This design was run with modified .lib files in place of the original ASAP7 PDK's. Gate delays, capacitances and power were changed (see the excerpt below), so these are not the results of the original ASAP7. The PDK's .lef, .gds and wire RC files are unchanged.

==> src/rtl/stopwatch_ctrl.sv <==
// Stopwatch control and sequencing.
// Turns debounced button pulses and a 100 Hz tick into counter strobes,
// stores up to NLAPS lap times, and picks the value shown on the display:
// the live count, a frozen split, or a stored lap under review.
module stopwatch_ctrl #(
  parameter int NLAPS      = 4,
  parameter int HOLD_TICKS = 200,
  parameter int CW         = 27
) (
  input  logic                     clk,
  input  logic                     rst,
  input  logic                     tick,
  input  logic                     btn_ss,
  input  logic                     btn_lap,
  input  logic                     btn_view,
  input  logic [CW-1:0]            cnt_val,
  output logic                     cnt_inc,
  output logic                     cnt_clr,
  output logic [CW-1:0]            disp_val,
  output logic                     disp_lap,
  output logic [$clog2(NLAPS)-1:0] lap_idx,
  output logic [$clog2(NLAPS):0]   lap_cnt,
  output logic                     lap_full,
  output logic                     running
);

  localparam int LW = $clog2(NLAPS);
  localparam int HW = $clog2(HOLD_TICKS + 1);

  localparam logic [LW:0]   LAP_MAX   = (LW+1)'(NLAPS);
  localparam logic [LW:0]   LAP_ONE   = (LW+1)'(1);
  localparam logic [LW-1:0] IDX_ONE   = LW'(1);
  localparam logic [HW-1:0] HOLD_LOAD = HW'(HOLD_TICKS);
  localparam logic [HW-1:0] HOLD_ONE  = HW'(1);

  typedef enum logic [1:0] {
    S_IDLE,
    S_RUN,
    S_PAUSE,
    S_VIEW
  } state_t;

  state_t          state, state_n;
  logic            ret, ret_n;         // 1: VIEW returns to PAUSE, 0: to IDLE
  logic [HW-1:0]   hold, hold_n;       // remaining split-freeze ticks
  logic [LW-1:0]   idx_n;
  logic [LW:0]     lcnt_n;
  logic            cap;                // capture cnt_val into the next lap slot
  logic            inc_n, clr_n;
  logic [CW-1:0]   dval_n;
  logic            dlap_n;

  logic [CW-1:0]   laps [NLAPS];

  // Only the highest-priority button of a cycle is acted on.
  logic ss, lap, view;
  assign ss   = btn_ss;
  assign lap  = btn_lap & ~btn_ss;
  assign view = btn_view & ~btn_ss & ~btn_lap;

  logic view_last;
  assign view_last = (({1'b0, lap_idx} + LAP_ONE) == lap_cnt);

  // Next-state, lap bookkeeping, hold countdown and registered-output values.
  always_comb begin
    state_n = state;
    ret_n   = ret;
    hold_n  = hold;
    idx_n   = lap_idx;
    lcnt_n  = lap_cnt;
    cap     = 1'b0;
    clr_n   = 1'b0;
    inc_n   = (state == S_RUN) && tick;
    dval_n  = cnt_val;
    dlap_n  = 1'b0;

    if (tick && (hold != '0)) begin
      hold_n = hold - HOLD_ONE;
    end

    unique case (state)
      S_IDLE: begin
        if (ss) begin
          state_n = S_RUN;
        end else if (view && (lap_cnt != '0)) begin
          state_n = S_VIEW;
          idx_n   = '0;
          ret_n   = 1'b0;
        end
      end

      S_RUN: begin
        if (ss) begin
          state_n = S_PAUSE;
          hold_n  = '0;
        end else if (lap && (lap_cnt != LAP_MAX)) begin
          // A capture during an active hold simply reloads it.
          cap    = 1'b1;
          lcnt_n = lap_cnt + LAP_ONE;
          hold_n = HOLD_LOAD;
        end
      end

      S_PAUSE: begin
        if (ss) begin
          state_n = S_RUN;
        end else if (lap) begin
          clr_n   = 1'b1;
          lcnt_n  = '0;
          state_n = S_IDLE;
        end else if (view && (lap_cnt != '0)) begin
          state_n = S_VIEW;
          idx_n   = '0;
          ret_n   = 1'b1;
        end
      end

      S_VIEW: begin
        if (lap) begin
          state_n = ret ? S_PAUSE : S_IDLE;
          idx_n   = '0;
        end else if (view) begin
          if (view_last) begin
            state_n = ret ? S_PAUSE : S_IDLE;
            idx_n   = '0;
          end else begin
            idx_n = lap_idx + IDX_ONE;
          end
        end
      end

      default: state_n = S_IDLE;
    endcase

    // Display source is decided from the next state so that it lines up with
    // the state change in the same cycle.
    if (state_n == S_VIEW) begin
      dval_n = laps[idx_n];
      dlap_n = 1'b1;
    end else if (cap) begin
      dval_n = cnt_val;
      dlap_n = 1'b1;
    end else if (hold_n != '0) begin
      dval_n = disp_val;
      dlap_n = 1'b1;
    end
  end

  // Control state and all registered outputs.
  always_ff @(posedge clk) begin
    if (rst) begin
      state    <= S_IDLE;
      ret      <= 1'b0;
      hold     <= '0;
      cnt_inc  <= 1'b0;
      cnt_clr  <= 1'b0;
      disp_val <= '0;
      disp_lap <= 1'b0;
      lap_idx  <= '0;
      lap_cnt  <= '0;
      lap_full <= 1'b0;
      running  <= 1'b0;
    end else begin
      state    <= state_n;
      ret      <= ret_n;
      hold     <= hold_n;
      cnt_inc  <= inc_n;
      cnt_clr  <= clr_n;
      disp_val <= dval_n;
      disp_lap <= dlap_n;
      lap_idx  <= idx_n;
      lap_cnt  <= lcnt_n;
      lap_full <= (lcnt_n == LAP_MAX);
      running  <= (state_n == S_RUN);
    end
  end

  // Lap storage; contents are left stale on clear since lap_cnt gates reads.
  always_ff @(posedge clk) begin
    if (!rst && cap) begin
      laps[lap_cnt[LW-1:0]] <= cnt_val;
    end
  end

endmodule

==> config.mk <==
export PLATFORM = asap7
export DESIGN_NAME = stopwatch_ctrl
export DESIGN_NICKNAME = d
export VERILOG_FILES = /design/src/rtl/stopwatch_ctrl.sv
export SDC_FILE = /design/constraint.sdc
export NUM_CORES = 1
export LEC_CHECK = 0
export ABC_AREA = 1
export BC_NLDM_LIB_FILES = /design/modified/asap7sc7p5t_AO_RVT_FF_nldm_211120.lib /design/modified/asap7sc7p5t_INVBUF_RVT_FF_nldm_220122.lib /design/modified/asap7sc7p5t_OA_RVT_FF_nldm_211120.lib /design/modified/asap7sc7p5t_SIMPLE_RVT_FF_nldm_211120.lib /design/modified/asap7sc7p5t_SEQ_RVT_FF_nldm_220123.lib
export BUFFER_PORTS_ARGS = -buffer_cell BUFx3_ASAP7_75t_R
export CORE_MARGIN = 1
export CORE_UTILIZATION = 25
export CORNER = BC
export CTS_BUF_LIST = BUFx8_ASAP7_75t_R
export CTS_CLUSTER_SIZE = 20
export DETAILED_ROUTE_END_ITERATION = 12
export PLACE_DENSITY_LB_ADDON = 0.25
export SYNTH_ARGS = -nofsm -noshare
export SYNTH_HDL_FRONTEND = slang
export SYNTH_SLANG_ARGS = --single-unit
export TNS_END_PERCENT = 30
==> constraint.sdc <==
# times in ps, capacitances in fF
create_clock -name clk -period 200 [get_ports clk]
set_input_delay 30 -clock clk [delete_from_list [all_inputs] [get_ports clk]]
set_output_delay 30 -clock clk [all_outputs]
set_load 2 [all_outputs]
==> asap7_excerpts/config.mk <==
# From asap7/config.mk (excerpt)
# A value set with ?= is a default, which the design's own settings replace.
export DONT_USE_CELLS          = *x1p*_ASAP7* *xp*_ASAP7*
export DONT_USE_CELLS          += SDF* ICG*
export IO_PLACER_H             ?= M4
export IO_PLACER_V             ?= M5
export MIN_ROUTING_LAYER       ?= M2
export MIN_CLK_ROUTING_LAYER   ?= M4
export MAX_ROUTING_LAYER       ?= M7
==> asap7_excerpts/tech.lef <==
# From asap7/lef/asap7_tech_1x_201209.lef (excerpt)
LAYER M1
  TYPE ROUTING ;
  DIRECTION VERTICAL ;
  PITCH 0.036 ;
  WIDTH 0.018 ;
END M1
LAYER M2
  TYPE ROUTING ;
  DIRECTION HORIZONTAL ;
  WIDTH 0.018 ;
  PITCH 0.045 0.036 ;
END M2
LAYER M3
  TYPE ROUTING ;
  DIRECTION VERTICAL ;
  PITCH 0.036 ;
  WIDTH 0.018 ;
END M3
LAYER M4
  TYPE ROUTING ;
  DIRECTION HORIZONTAL ;
  PITCH 0.048 ;
  WIDTH 0.024 ;
END M4
LAYER M5
  TYPE ROUTING ;
  DIRECTION VERTICAL ;
  PITCH 0.048 ;
  WIDTH 0.024 ;
END M5
LAYER M6
  TYPE ROUTING ;
  DIRECTION HORIZONTAL ;
  PITCH 0.064 ;
  WIDTH 0.032 ;
END M6
LAYER M7
  TYPE ROUTING ;
  DIRECTION VERTICAL ;
  PITCH 0.064 ;
  WIDTH 0.032 ;
  TYPE ROUTING ;
  DIRECTION VERTICAL ;
END M7
# From asap7/lef/asap7sc7p5t_28_R_1x_220121a.lef (excerpt)
SITE asap7sc7p5t
  CLASS CORE ;
  SIZE 0.054 BY 0.270 ;
END asap7sc7p5t
==> asap7_excerpts/setRC.tcl <==
# From asap7/setRC.tcl (excerpt)
# Resistance in kohm and capacitance in fF, per um of wire. Final timing uses extracted values instead.
set_layer_rc -layer M2 -resistance 4.62311E-02 -capacitance 1.84542E-01
set_layer_rc -layer M3 -resistance 3.63251E-02 -capacitance 1.53955E-01
set_layer_rc -layer M4 -resistance 2.03083E-02 -capacitance 1.89434E-01
set_layer_rc -layer M5 -resistance 1.93005E-02 -capacitance 1.71593E-01
set_layer_rc -layer M6 -resistance 1.18619E-02 -capacitance 1.76146E-01
set_layer_rc -layer M7 -resistance 1.25311E-02 -capacitance 1.47030E-01
set_wire_rc -signal -resistance 3.23151E-02 -capacitance 1.73323E-01
set_wire_rc -clock -resistance 5.13971E-02 -capacitance 1.44549E-01
==> asap7_excerpts/modified/cells.lib <==
/* modified .lib (not the original values) */
/* Excerpt of the modified library that the flow read. Cells: for some kinds of gate, the type with
   the most total area after synthesis of run 1. Some cells of the worst setup path after layout of
   run 1 are included. Delay tables are given for some arcs of that path, cut to the rows and
   columns near its slews and loads. Further tables are examples, with their first few index points
   only. Units and nominal conditions, the same in each file, are given once. Other cells,
   attributes and tables are omitted. */
/* /design/modified/asap7sc7p5t_AO_RVT_FF_nldm_211120.lib (modified) */
library (asap7sc7p5t_AO_RVT_FF_nldm_211120) {
  delay_model : table_lookup;
  capacitive_load_unit (1,ff);
  leakage_power_unit : "1pW";
  time_unit : "1ps";
  voltage_unit : "1V";
  nom_voltage : 0.77;
  lu_table_template (delay_template_7x7_x1) {
    variable_1 : input_net_transition;
    variable_2 : total_output_net_capacitance;
  }
  cell (AO21x1_ASAP7_75t_R) {
    area : 0.08748;
    leakage_power () {
      value : 120.562;
    }
    pin (Y) {
      direction : output;
      function : "(A1 * A2) + (B)";
      timing () {
        related_pin : "A1";
        timing_sense : positive_unate;
        timing_type : combinational;
        cell_rise (delay_template_7x7_x1) {
          index_1 ("5, 10, 20");
          index_2 ("0.72, 1.44");
          values ( \
            "12.3055, 14.5756", \
            "13.1817, 15.4555", \
            "14.6324, 16.9478" \
          );
        }
      }
    }
    pin (A1) {
      direction : input;
      capacitance : 0.626208;
    }
    pin (A2) {
      direction : input;
      capacitance : 0.640515;
    }
    pin (B) {
      direction : input;
      capacitance : 0.640808;
    }
  }
}
/* /design/modified/asap7sc7p5t_INVBUF_RVT_FF_nldm_220122.lib (modified) */
library (asap7sc7p5t_INVBUF_RVT_FF_nldm_211120) {
  lu_table_template (delay_template_7x7_x1) {
    variable_1 : input_net_transition;
    variable_2 : total_output_net_capacitance;
  }
  cell (BUFx2_ASAP7_75t_R) {
    area : 0.0729;
    leakage_power () {
      value : 101.765;
    }
    pin (Y) {
      direction : output;
      function : "A";
    }
    pin (A) {
      direction : input;
      capacitance : 0.4097;
    }
  }
  cell (BUFx3_ASAP7_75t_R) {
    area : 0.08748;
    pin (Y) {
      direction : output;
      function : "A";
      timing () {
        related_pin : "A";
        timing_sense : positive_unate;
        timing_type : combinational;
        cell_rise (delay_template_7x7_x1) {
          index_1 ("20, 40");
          index_2 ("1.44, 2.88, 5.76");
          values ( \
            "12.1856, 13.4712, 15.7037", \
            "14.9357, 16.2689, 18.5266" \
          );
        }
      }
    }
    pin (A) {
      direction : input;
      capacitance : 0.492394;
    }
  }
  cell (INVx1_ASAP7_75t_R) {
    area : 0.04374;
    leakage_power () {
      value : 62.9493;
    }
    pin (Y) {
      direction : output;
      function : "!A";
      timing () {
        related_pin : "A";
        timing_sense : negative_unate;
        timing_type : combinational;
        cell_fall (delay_template_7x7_x1) {
          index_1 ("5, 10, 20");
          index_2 ("0.72, 1.44");
          values ( \
            "3.52017, 4.78409", \
            "4.43282, 5.95253", \
            "5.58105, 7.62015" \
          );
        }
      }
    }
    pin (A) {
      direction : input;
      capacitance : 0.683716;
    }
  }
}
/* /design/modified/asap7sc7p5t_OA_RVT_FF_nldm_211120.lib (modified) */
library (asap7sc7p5t_OA_RVT_FF_nldm_211120) {
  lu_table_template (delay_template_7x7_x1) {
    variable_1 : input_net_transition;
    variable_2 : total_output_net_capacitance;
  }
  power_lut_template (power_template_7x7_x1) {
    variable_1 : input_transition_time;
    variable_2 : total_output_net_capacitance;
  }
  cell (OAI21x1_ASAP7_75t_R) {
    area : 0.11664;
    leakage_power () {
      value : 163.003;
    }
    pin (Y) {
      direction : output;
      function : "(!A1 * !A2) + (!B)";
      timing () {
        related_pin : "A2";
        timing_sense : negative_unate;
        timing_type : combinational;
        cell_fall (delay_template_7x7_x1) {
          index_1 ("10, 20, 40, 80");
          index_2 ("0.72, 1.44, 2.88");
          values ( \
            "4.64633, 5.6911, 7.62214", \
            "5.52127, 6.70177, 8.82163", \
            "6.71114, 8.16941, 10.6779", \
            "8.10493, 9.97788, 13.1716" \
          );
        }
      }
      internal_power () {
        related_pin : "B";
        when : "(!A1 * A2)";
        rise_power (power_template_7x7_x1) {
          index_1 ("5, 10");
          index_2 ("0.72, 1.44");
          values ( \
            "0.268999, 0.2742", \
            "0.262767, 0.265906" \
          );
        }
      }
    }
    pin (A1) {
      direction : input;
      capacitance : 0.904623;
    }
    pin (A2) {
      direction : input;
      capacitance : 0.787612;
    }
    pin (B) {
      direction : input;
      capacitance : 1.00659;
    }
  }
}
/* /design/modified/asap7sc7p5t_SIMPLE_RVT_FF_nldm_211120.lib (modified) */
library (asap7sc7p5t_SIMPLE_RVT_FF_nldm_250407) {
  lu_table_template (delay_template_7x7) {
    variable_1 : input_net_transition;
    variable_2 : total_output_net_capacitance;
  }
  power_lut_template (power_template_7x7) {
    variable_1 : input_transition_time;
    variable_2 : total_output_net_capacitance;
  }
  cell (AND2x2_ASAP7_75t_R) {
    area : 0.08748;
    cell_leakage_power : 92.3034;
    leakage_power () {
      value : 92.3034;
    }
    pin (Y) {
      direction : output;
      function : "(A * B)";
      timing () {
        related_pin : "B";
        timing_sense : positive_unate;
        timing_type : combinational;
        cell_rise (delay_template_7x7) {
          index_1 ("10, 20");
          index_2 ("1.44, 2.88");
          values ( \
            "10.725, 12.4003", \
            "12.5116, 14.186" \
          );
        }
      }
    }
    pin (A) {
      direction : input;
      capacitance : 0.582493;
    }
    pin (B) {
      direction : input;
      capacitance : 0.594321;
    }
  }
  cell (NAND2x1_ASAP7_75t_R) {
    area : 0.08748;
    cell_leakage_power : 86.8971;
    leakage_power () {
      value : 86.8971;
    }
    pin (Y) {
      direction : output;
      function : "(!A) + (!B)";
      timing () {
        related_pin : "A";
        timing_sense : negative_unate;
        timing_type : combinational;
        cell_fall (delay_template_7x7) {
          index_1 ("5, 10");
          index_2 ("1.44, 2.88");
          values ( \
            "7.3843, 10.407", \
            "8.43774, 11.501" \
          );
        }
      }
      internal_power () {
        related_pin : "B";
        rise_power (power_template_7x7) {
          index_1 ("5, 10");
          index_2 ("0.72, 1.44");
          values ( \
            "0.217553, 0.237856", \
            "0.198421, 0.216036" \
          );
        }
      }
    }
    pin (A) {
      direction : input;
      capacitance : 1.14372;
    }
    pin (B) {
      direction : input;
      capacitance : 1.14538;
    }
  }
  cell (NOR2x1_ASAP7_75t_R) {
    area : 0.08748;
    cell_leakage_power : 67.4332;
    leakage_power () {
      value : 67.4332;
    }
    pin (Y) {
      direction : output;
      function : "(!A * !B)";
      timing () {
        related_pin : "A";
        timing_sense : negative_unate;
        timing_type : combinational;
        cell_rise (delay_template_7x7) {
          index_1 ("5, 10");
          index_2 ("0.72, 1.44, 2.88");
          values ( \
            "5.62883, 7.19599, 10.2612", \
            "6.63989, 8.25707, 11.3376" \
          );
        }
      }
    }
    pin (A) {
      direction : input;
      capacitance : 0.969602;
    }
    pin (B) {
      direction : input;
      capacitance : 0.982729;
    }
  }
  cell (OR5x1_ASAP7_75t_R) {
    area : 0.11664;
    cell_leakage_power : 98.0129;
    leakage_power () {
      value : 98.0129;
    }
    pin (Y) {
      direction : output;
      function : "(A) + (B) + (C) + (D) + (E)";
      timing () {
        related_pin : "A";
        timing_sense : positive_unate;
        timing_type : combinational;
        cell_rise (delay_template_7x7) {
          index_1 ("5, 10, 20");
          index_2 ("0.72, 1.44, 2.88");
          values ( \
            "9.48009, 11.1739, 14.2475", \
            "10.6814, 12.3749, 15.456", \
            "12.6685, 14.3802, 17.4736" \
          );
        }
      }
    }
    pin (A) {
      direction : input;
      capacitance : 0.414158;
    }
    pin (B) {
      direction : input;
      capacitance : 0.381409;
    }
    pin (C) {
      direction : input;
      capacitance : 0.379946;
    }
    pin (D) {
      direction : input;
      capacitance : 0.380242;
    }
    pin (E) {
      direction : input;
      capacitance : 0.410004;
    }
  }
  cell (XOR2x2_ASAP7_75t_R) {
    area : 0.16038;
    cell_leakage_power : 320.172;
    leakage_power () {
      value : 320.172;
    }
    pin (Y) {
      direction : output;
      function : "(A * !B) + (!A * B)";
      timing () {
        related_pin : "A";
        timing_sense : non_unate;
        timing_type : combinational;
        cell_rise (delay_template_7x7) {
          index_1 ("5, 10, 20");
          index_2 ("1.44, 2.88");
          values ( \
            "21.1238, 23.4879", \
            "22.4656, 24.8335", \
            "24.7992, 27.1691" \
          );
        }
      }
    }
    pin (A) {
      direction : input;
      capacitance : 0.697078;
    }
    pin (B) {
      direction : input;
      capacitance : 0.757218;
    }
  }
}
/* /design/modified/asap7sc7p5t_SEQ_RVT_FF_nldm_220123.lib (modified) */
library (asap7sc7p5t_SEQ_RVT_FF_nldm_220123) {
  lu_table_template (delay_template_7x7) {
    variable_1 : input_net_transition;
    variable_2 : total_output_net_capacitance;
  }
  power_lut_template (passive_power_template_7x1) {
    variable_1 : input_transition_time;
  }
  cell (DFFHQNx1_ASAP7_75t_R) {
    area : 0.2916;
    leakage_power () {
      value : 170.289;
    }
    pin (QN) {
      direction : output;
      function : "IQN";
      timing () {
        related_pin : "CLK";
        timing_sense : non_unate;
        timing_type : rising_edge;
        cell_rise (delay_template_7x7) {
          index_1 ("5, 10, 20");
          index_2 ("0.72, 1.44");
          values ( \
            "36.1177, 39.6822", \
            "37.8007, 41.3227", \
            "40.5441, 44.1108" \
          );
        }
      }
    }
    pin (CLK) {
      direction : input;
      capacitance : 0.422828;
      internal_power () {
        when : "(!D * !QN)";
        fall_power (passive_power_template_7x1) {
          index_1 ("5, 10, 20");
          values ( \
            "0.47446, 0.47063, 0.467221" \
          );
        }
      }
    }
    pin (D) {
      direction : input;
      capacitance : 0.503293;
    }
    ff (IQN,IQNN) {
      clocked_on : "CLK";
      next_state : "!D";
    }
  }
}
The following results are with the modified .lib, not the original.
Word level (Yosys, flattened, before mapping)
Memories as Yosys holds them, arrays and structs flattened.
Index checks and enable logic that the tools add are counted.
W data, S select, Z words.
- reductions and logical operators: 13
- add/sub/neg operators: 4
- eq/ne operators: 14
- mux-type cells: 45
- bitwise gates (word level): 6
- operators by type and width (cell ; count):
    $mux W27 ; 3
    $mux W2 ; 16
    $mux W8 ; 4
    $reduce_bool A8 Y1 ; 2
    $mux W1 ; 14
    $mux W3 ; 4
    $ne A2 B2 Y1 const B ; 5
    $pmux W2 S4 ; 1
    $sub A8 B1 Y8 const B ; 1
    $eq A2 B2 Y1 const B ; 3
    $ne A3 B3 Y1 const B ; 2
    $pmux W2 S3 ; 1
    $pmux W3 S2 ; 1
    $reduce_and A6 Y1 ; 1
    $logic_and A1 B1 Y1 ; 5
    $eq A2 B1 Y1 const B ; 2
    $add A2 B1 Y3 const B ; 1
    $add A3 B1 Y3 const B ; 1
    $and A1 B1 Y1 ; 3
    $eq A3 B3 Y1 ; 1
    $eq A3 B3 Y1 const B ; 1
    $not A1 Y1 ; 3
    $reduce_bool A3 Y1 ; 1
    $reduce_or A3 Y1 ; 1
    5 further kinds ; 5
- bits in writable memories: 108
- memories kept: 1
- register bits: 48
- input port bits: 33
- memories (name ; depth ; width ; read ports ; clocked after Yosys merged registers in ; write ports ; RTL line ; text):
    laps ; 4 ; 27 ; 1 ; 0 ; 1 ; 53 ; logic [CW-1:0] laps [NLAPS];

Depth between registers and ports, before layout
Gate-level depths: netlist of run 1.
- depth in word-level cells: 10
- gate-level depth with buffers: 16
- depth with buffers taken out: 13

Worst setup path before layout of run 1
OpenSTA, ideal clock, no wires.
- path type: register to register
- start point: register state[1]
- end point: register disp_val[0]
- setup time: 15.9 ps
- path buffers: 3
- cell stages (with the launch flop): 16
- arrival: 187.4 ps
- path slack: -3.3 ps
- cell sequence: DFFHQNx1 INVx1 NOR2x2 INVx2 AO21x1 OAI21x1 INVx2 AND2x2 BUFx6f OA21x2 OAI21x1 BUFx12f INVx8 BUFx12f NOR2x2 NOR2x2
- word-level cells in the longest chain between the ends: 6
- RTL lines (element ; RTL line ; text):
    start, declared ; 43 ; state_t state, state_n;
    start signal, assigned ; 164 ; state <= state_n;
    $mux W2 (on tied branches) ; 123, 85, 111 ;
    $mux W2 (on tied branches) ; 122, 107 ;
    $mux W2 (on tied branches) ; 119, 105 ;
    $pmux W2 S4 ; 81 ; unique case (state)
    $eq A2 B2 Y1 ; 137 ; if (state_n == S_VIEW) begin
    $ne A3 B3 Y1 (no line) / $mux W27 (equally long branches) ; n/a ;
    end signal, assigned ; 169 ; disp_val <= dval_n;
    end, declared ; 19 ; output logic [CW-1:0] disp_val,
Parallel ways exist; a longest one is shown, timed or not.
A chain may end at the register's enable or synchronous reset.

Final worst setup path of run 1
- start point: register hold[1]
- end point: register disp_val[0]
- word-level cells in the longest chain between the ends: 8
- RTL lines (element ; RTL line ; text):
    start, declared ; 45 ; logic [HW-1:0] hold, hold_n;
    start signal, assigned ; 166 ; hold <= hold_n;
    branches (longest 2 deep; another with $sub A8 B1 Y8) ; n/a ;
    $mux W8 * ; 77 ; if (tick && (hold != '0)) begin
    $mux W8 ; 96 ; end else if (lap && (lap_cnt != LAP_MAX)) begin
    $mux W8 ; 93 ; if (ss) begin
    $mux W8 * ; 81 ;
    $reduce_bool A8 Y1 * ; 143 ; end else if (hold_n != '0) begin
    $ne A3 B3 Y1 (no line) * ; n/a ;
Every way passes the cells marked *.

Cells and area after synthesis of run 1, for the excerpt's cell types
- cells by type (cell ; count ; area (µm²)):
    DFFHQNx1 ; 156 ; 45.490
    OAI21x1 ; 186 ; 21.695
    NAND2x1 ; 119 ; 10.410
    NOR2x1 ; 113 ; 9.885
    BUFx2 ; 52 ; 3.791
    INVx1 ; 77 ; 3.368
    AND2x2 ; 16 ; 1.400
    AO21x1 ; 11 ; 0.962
    XOR2x2 ; 5 ; 0.802
    BUFx3 ; 8 ; 0.700
    OR5x1 ; 2 ; 0.233
    other types (16) ; 190 ; 21.797
    all cells ; 935 ; 120.533

Worst setup path after layout of run 1, arc by arc
Extracted parasitics: loads include the wires, and delays are computed at the effective capacitance, not at the whole load.
- path type: register to register
- launch clock arrival: 35.4 ps
- arc by arc (cell ; timing arc ; transitions ; wire delay to the input (ps) ; input slew (ps) ; fanout ; load capacitance (fF) ; cell delay (ps) ; output arrival (ps)):
    DFFHQNx1 ; CLK -> QN ; rise -> rise ; 0.0 ; 11.0 ; 2 ; 1.16 ; 40.2 ; 75.6
    AND2x2 ; B -> Y ; rise -> rise ; 0.0 ; 16.3 ; 2 ; 1.93 ; 12.4 ; 88.0
    NAND2x1 ; A -> Y ; rise -> fall ; 0.2 ; 6.8 ; 2 ; 1.48 ; 7.8 ; 96.0
    OAI21x1 ; A1 -> Y ; fall -> rise ; 0.1 ; 9.8 ; 6 ; 4.69 ; 12.6 ; 108.7
    BUFx3 ; A -> Y ; rise -> rise ; 0.3 ; 21.8 ; 4 ; 4.46 ; 14.7 ; 123.7
    NOR2x1 ; A -> Y ; rise -> fall ; 0.6 ; 10.1 ; 1 ; 0.83 ; 7.2 ; 131.5
    OAI21x1 ; A2 -> Y ; fall -> rise ; 0.1 ; 7.5 ; 2 ; 1.89 ; 7.4 ; 138.9
    INVx1 ; A -> Y ; rise -> fall ; 0.1 ; 11.0 ; 1 ; 1.13 ; 5.4 ; 144.5
    NOR2x1 ; A -> Y ; fall -> rise ; 0.1 ; 6.5 ; 1 ; 1.21 ; 7.0 ; 151.6
    NAND2x1 ; B -> Y ; rise -> fall ; 0.1 ; 8.8 ; 2 ; 1.49 ; 8.0 ; 159.6
    OAI21x1 ; A2 -> Y ; fall -> rise ; 0.2 ; 10.5 ; 3 ; 6.92 ; 16.1 ; 175.9
    BUFx6f ; A -> Y ; rise -> rise ; 0.6 ; 30.7 ; 18 ; 20.28 ; 16.5 ; 193.0
    OAI21x1 ; A2 -> Y ; rise -> fall ; 8.8 ; 33.3 ; 1 ; 1.97 ; 8.5 ; 210.3
    NOR2x2 ; A -> Y ; fall -> rise ; 0.2 ; 18.7 ; 1 ; 0.56 ; 6.5 ; 217.0
- arrival: 217.0 ps
- required time: 226.0 ps
- path slack: 9.0 ps

The following results are with the modified .lib, not the original.
==> out/results.ini, run 1 <==
[run_status]
outcome=complete, no violations

[final_layout]
filler_cell_count=2219
utilization_pct=28.67
diodes=0
fin_nets=1065
fin_cells=1207
area_delta_synth_final_pct=14.07
final_layout_size_suffix_gt1_share_pct=34.64

[global_routing]
grtUsageTotal_pct=5.570
grt_pass1_vias=7175
grt_max_degree=39
grt_pass1_wl_mm=4.014
overflow=0

[clock_tree]
cts_resized=0
postCtsSetupBuffers=0
clkLatencyLatePin_ps=35
cts_tree=done
cts_buffer_depth=2
cts.clk_slew.worst_paths_ps=11
cts_max_level=4
hold_buffers=3
clock-sinks=156
cts_buffers=17
clockRootBuffer=BUFx8

[logic_synthesis]
synth-simple-area-share_pct=24.65
synth-xor-area-share_pct=0.9556
yosysUniqueCellTypes=27
yosys_warnings=1
synth_compound_area_share_pct=28.75
synth-seq-cells=156
synthCells=935
synth_top_area_cell=DFFHQNx1
synth_fp_nets=968
yosys.area_share.adder_pct=0
yosys-top-cells-area=DFFHQNx1, OAI21x1, OA21x2
synth_area_sq_um=120.5
synth_top_area_share_pct=37.74
syn_area_per_cell_sq_um=0.1289
synth-seq-area-share_pct=37.74
synth_comb_area_leader=compound AO/OA/AOI/OAI gates

[timing]
relSlewSlack_pct=69.72
clock_skew_ps=2.591
timing.fmax_ghz=5.236
hold-worst-slack_ps=2.484
slew_violations=0
final-hold-violation-count=0
finalCritPeriodShare_pct=95.49
setup_ws_ps=9.016
setup_violations=0
max_slew.worst_pin.slew_ps=96.91
rsz0062_at_grt=false
fin_crit_ps=191.0

[critical_path]
worstPathRequired_ps=226
cp_cell_sequence=AND2x2 > NAND2x1 > OAI21x1 > BUFx3 > NOR2x1 > OAI21x1 > INVx1 > NOR2x1 > NAND2x1 > OAI21x1 > BUFx6f > OAI21x1 > NOR2x2
cpMostUsedCell=OAI21x1
crit_path_max_fanout=18
worstSetupStartpointType=flip-flop
end_kind=flip-flop
critPathKind=flip-flop to flip-flop
arrival_ps=217
critical_path.max_stage_delay_ps=40
worst-path-buf-inv=3
crit_family=simple AND/OR/NAND/NOR gates
cp_slowest_cell=DFFHQNx1

[floorplan]
fp.dieH_um=23.96
die_area_sq_um=573.9
pin_count=70
rows=81
initial_core_util_pct=25.14
fp.coreArea_sq_um=479.5
die-width_um=23.96

[worst_hold_path]
worst_hold_path_type=primary input to flip-flop

[detailed_routing]
dr.pass1.iters=2
wl_m2_mm=1.202
top_layer=M5
viasPerCell=6.466
wire_per_inst_um=2.136
m4_wirelength_um=145
route.detailed.drc=0
ant_nets=0
routed_wl_mm=2.578
vias=7804
drtIter0Drc=63
wl_m3_mm=1.164

[placed_design]
placement.io_buffers=69
place_ws_ps=6.675
routabilityCongestion=0.5270
place_inst=1165
dp_hpwl_mm=1.845

[power]
p_per_area_nw_per_um2=25020
p_total_mw=3.440
irDropWorstVdd_mv=10.39
power.leakage_nw=128.6

[flow_run]
cap_viol_max_count=0

## power breakdown
| group | leakage, nW | total (mW) | internal (mW) | switching [mW] |
|---|---|---|---|---|
| clock network | 4.76 | 0.681 | 0.247 | 0.434 |
| logic | 99.3 | 1.67 | 0.615 | 1.06 |
| registers | 24.5 | 1.09 | 0.992 | 0.0978 |
| total | 129 | 3.44 | 1.85 | 1.59 |
## cells in the final DEF, fill, tap and decap left out
cell / n
BUFx6f: 21
NOR2x1: 113
XOR2x2: 5
BUFx8: 17
INVx2: 5
INVx3: 6
INVx8: 1
NOR3x1: 1
OR2x2: 2
BUFx3: 113
OA21x2: 112
AND4x1: 2
BUFx2: 10
OR4x1: 2
NAND2x1: 118
AND2x2: 16
OA31x2: 1
INVx1: 78
NAND2x2: 1
NOR2x2: 41
INVx4: 4
AND3x1: 11
OA211x2: 2
AO21x1: 11
DFFHQNx1: 156
INVx5: 4
AOI21x1: 1
OAI21x1: 186
OR5x1: 2
XOR2x1: 2
AND3x2: 1
## cells in the mapped netlist (all sizes together)
cell	instances
OAI21	186
DFFHQN	156
NOR2	154
NAND2	119
OA21	112
INV	83
BUF	66
AND2	16
AND3	12
AO21	11
XOR2	7
AND4	2
OA211	2
OR2	2
OR4	2
OR5	2
AOI21	1
NOR3	1
OA31	1
## state kept, by name (all words and copies together), names as in the netlist
signal / count
lap_idx: 2
running: 1
disp_val: 27
lap_full: 1
cnt_inc: 1
laps: 108
cnt_clr: 1
state: 2
ret: 1
hold: 8
disp_lap: 1
lap_cnt: 3
## routing by layer
layer	up-vias	track usage (%)
M1	3202	-
M2	4309	13.84
M3	243	10.08
M4	50	2.001
M5	0	1.417
M6	0	0
M7	-	0
## cells by family (layout without fill, tap and decap cells)
logic type / after synthesis / count (layout)
xor gates and xnor gates: 7 / 7
buffers and inverters: 149 / 259
AOI/OAI and AO/OA: 313 / 313
and+or+nand+nor: 310 / 310
DFF: 156 / 156
## per-stage QoR
stage	cell area (sq um)	TNS [ps]
6_report	137.5	0
5_1_grt	137.5	0
3_5_place_dp	132.5	0
4_1_cts	137.0	0
3_3_place_gp	132.5	0
2_1_floorplan	120.5	-66.77
## layout make-up
cell class	count	area [sq um]	share of cell area (%)
Inverter	83	3.805	2.768
Multi-Input combinational cell	630	65.58	47.70
Clock inverter	15	1.239	0.9014
Clock buffer	17	2.974	2.163
Timing Repair Buffer	144	13.68	9.947
Tap cell	162	4.724	3.436
Sequential cell	156	45.49	33.09
## final timing paths
kind | cells after the start | slack, ps | startpoint | end
max | 13 | 9 | hold[1] | disp_val[0]
min | 2 | 2 | cnt_val[12] | laps[1][12]
max reg2reg | 13 | 9 | hold[1] | disp_val[0]
min reg2reg | 3 | 41 | disp_val[15] | disp_val[15]
Power figures use the tool's default switching activity.
==> run 2, diff against run 1 <==
--- a/config.mk
+++ b/config.mk
@@ -8,6 +8,8 @@
 export ABC_AREA = 1
 export BC_NLDM_LIB_FILES = /design/modified/asap7sc7p5t_AO_RVT_FF_nldm_211120.lib /design/modified/asap7sc7p5t_INVBUF_RVT_FF_nldm_220122.lib /design/modified/asap7sc7p5t_OA_RVT_FF_nldm_211120.lib /design/modified/asap7sc7p5t_SIMPLE_RVT_FF_nldm_211120.lib /design/modified/asap7sc7p5t_SEQ_RVT_FF_nldm_220123.lib
 export BUFFER_PORTS_ARGS = -buffer_cell BUFx3_ASAP7_75t_R
+export CELL_PAD_IN_SITES_DETAIL_PLACEMENT = 1
+export CELL_PAD_IN_SITES_GLOBAL_PLACEMENT = 1
 export CORE_MARGIN = 1
 export CORE_UTILIZATION = 25
 export CORNER = BC
@@ -15,6 +17,7 @@
 export CTS_CLUSTER_SIZE = 20
 export DETAILED_ROUTE_END_ITERATION = 12
 export PLACE_DENSITY_LB_ADDON = 0.25
+export REMOVE_ABC_BUFFERS = 1
 export SYNTH_ARGS = -nofsm -noshare
 export SYNTH_HDL_FRONTEND = slang
 export SYNTH_SLANG_ARGS = --single-unit
The following results are with the modified .lib, not the original.
==> out/results.ini, run 2 (synthesized netlist as in run 1, its figures left out) <==
[run_status]
outcome=complete, no violations

[floorplan]
fp.coreArea_sq_um=479.5  ; unchanged
rows=81  ; unchanged
fp.dieH_um=23.96  ; unchanged
die_area_sq_um=573.9  ; unchanged
initial_core_util_pct=25.14  ; unchanged
die-width_um=23.96  ; unchanged
pin_count=70  ; unchanged

[timing]
tns_ps=0  ; unchanged
setup_ws_ps=8.756  ; -0.2605 ps
timing.fmax_ghz=5.229  ; -0.14%
clock_skew_ps=2.329  ; -0.2615 ps
finalCritPeriodShare_pct=95.62  ; +0.13 points
final-hold-violation-count=0  ; unchanged
relSlewSlack_pct=69.92  ; +0.21 points
max_slew.worst_pin.slew_ps=96.25  ; -0.6604 ps
setup_violations=0  ; unchanged
rsz0062_at_grt=false
fin_crit_ps=191.2  ; +0.2605 ps
slew_violations=0  ; unchanged

[final_layout]
largest_reg_flops=108  ; unchanged
final_layout_size_suffix_gt1_share_pct=34.54  ; -0.099 points
final_common_cell=OAI21x1
diodes=0  ; unchanged
layout_common_cells=OAI21x1, DFFHQNx1, NAND2x1, BUFx3, NOR2x1
fin_cells=1210  ; +0.25%
fin_nets=1068  ; +0.28%
area_delta_synth_final_pct=14.37

[flow_run]
cap_viol_max_count=0  ; unchanged

[clock_tree]
cts.clk_slew.worst_paths_ps=10  ; about the same
cts_tree=done
cts_buffer_depth=2  ; unchanged
cts_max_level=4  ; unchanged
clkLatencyLatePin_ps=35  ; about the same
cts_resized=0  ; unchanged
cts_buffers=17  ; unchanged
clock-sinks=156  ; unchanged
clockRootBuffer=BUFx8

[global_routing]
grtUsageTotal_pct=5.857  ; +0.29 points
grt_pass1_vias=7416  ; +3.4%
grt_max_degree=42  ; +7.7%
grt_pass1_wl_mm=4.198  ; +4.6%
overflow=0  ; unchanged

[placed_design]
routabilityCongestion=0.5238  ; -0.61%
dp_hpwl_mm=1.869  ; +1.3%
placement.io_buffers=69  ; unchanged
place_inst=1161  ; -0.34%
place_ws_ps=5.216  ; -1.459 ps

[critical_path]
cp_slowest_cell=DFFHQNx1
worstSetupStartpointType=flip-flop
r2r_slack_ps=9  ; about the same
cpMostUsedCell=OAI21x1
crit_start=hold[1]
crit_path_max_fanout=20  ; +2
worst-path-buf-inv=3  ; unchanged
end_kind=flip-flop
arrival_ps=217  ; about the same
crit_family=compound AO/OA/AOI/OAI gates
critPathKind=flip-flop to flip-flop
worstPathRequired_ps=226  ; about the same
cp_cell_sequence=AND2x2 > NAND2x1 > OAI21x1 > BUFx3 > INVx1 > AND2x2 > OAI21x1 > AND2x2 > OAI21x1 > OAI21x1 > BUFx6f > OAI21x1 > NOR2x2
rr_startpoint=hold[1]
critical_path.max_stage_delay_ps=40  ; about the same

[detailed_routing]
dr.pass1.iters=4  ; +2
routed_wl_mm=2.696  ; +4.6%
viasPerCell=6.474  ; +0.12%
drtIter0Drc=66  ; +4.8%
ant_nets=0  ; unchanged
vias=7833  ; +0.37%
wire_per_inst_um=2.228  ; +4.3%
route.detailed.drc=0  ; unchanged

[power]
p_per_area_nw_per_um2=25150  ; +0.52%
irDropWorstVdd_mv=12.35  ; +19%
power.leakage_nw=128.2  ; -0.34%
p_total_mw=3.468  ; +0.79%

[worst_hold_path]
worst_hold_path_type=primary input to flip-flop
hp-start=cnt_val[12]

-- run 2: changes by cell type in the layout (fill, tap and decap cells not counted), sizes merged --
cell	previous run	this run
BUF	161	170
INV	98	92
-- run 2: layout make-up --
| class | instances | area (sq um) |
|---|---|---|
| repair buffers | 147 | 13.68 |
| multi-input cells | 630 | 65.58 |
| clock buffers | 23 | 4.024 |
| fillers | 2509 | 341.6 |
| well taps | 162 | 4.724 |
| flip-flops and latches | 156 | 45.49 |
| inverters | 83 | 3.805 |
| clock inverters | 9 | 0.5540 |
-- run 2: final timing paths --
| path | cells past startpoint | endpoint |
|---|---|---|
| min reg2reg | 3 | disp_val[18] |
| max | 13 | disp_val[6] |
| max reg2reg | 13 | disp_val[6] |
| min | 2 | laps[3][12] |
-- run 2: layer usage --
layer  share of wire (%)  wire, um  global-route usage, %
M5                   1.9        50                  1.299
M6                     0         0                      0
M3                    47      1265                  11.00
M4                   3.9       105                  1.908
M2                    47      1275                  14.44
M7                     0         0                      0
-- run 2: power breakdown --
group	internal (mW)	switching (mW)	leakage (nW)	total, mW
sequential	0.994	0.0971	24.5	1.09
clock	0.309	0.381	4.73	0.690
combinational	0.625	1.06	98.9	1.69
-- run 2: stage by stage --
stage,hold slack [ps],area [sq um],util (%)
3_3_place_gp,38.98,132.0,27.52
6_report,2.645,137.9,28.75
5_1_grt,0.3225,137.9,28.75
4_1_cts,0.1239,137.1,28.60
3_5_place_dp,38.85,132.0,27.52
2_1_floorplan,23.95,114.8,-
-- run 2: repair_timing --
item / in CTS / in global routing
setup buffers: 0 / 5
hold endpoints to repair: 20 / 7
setup endpoints to repair: 0 / 9
hold buffers: 8 / 4
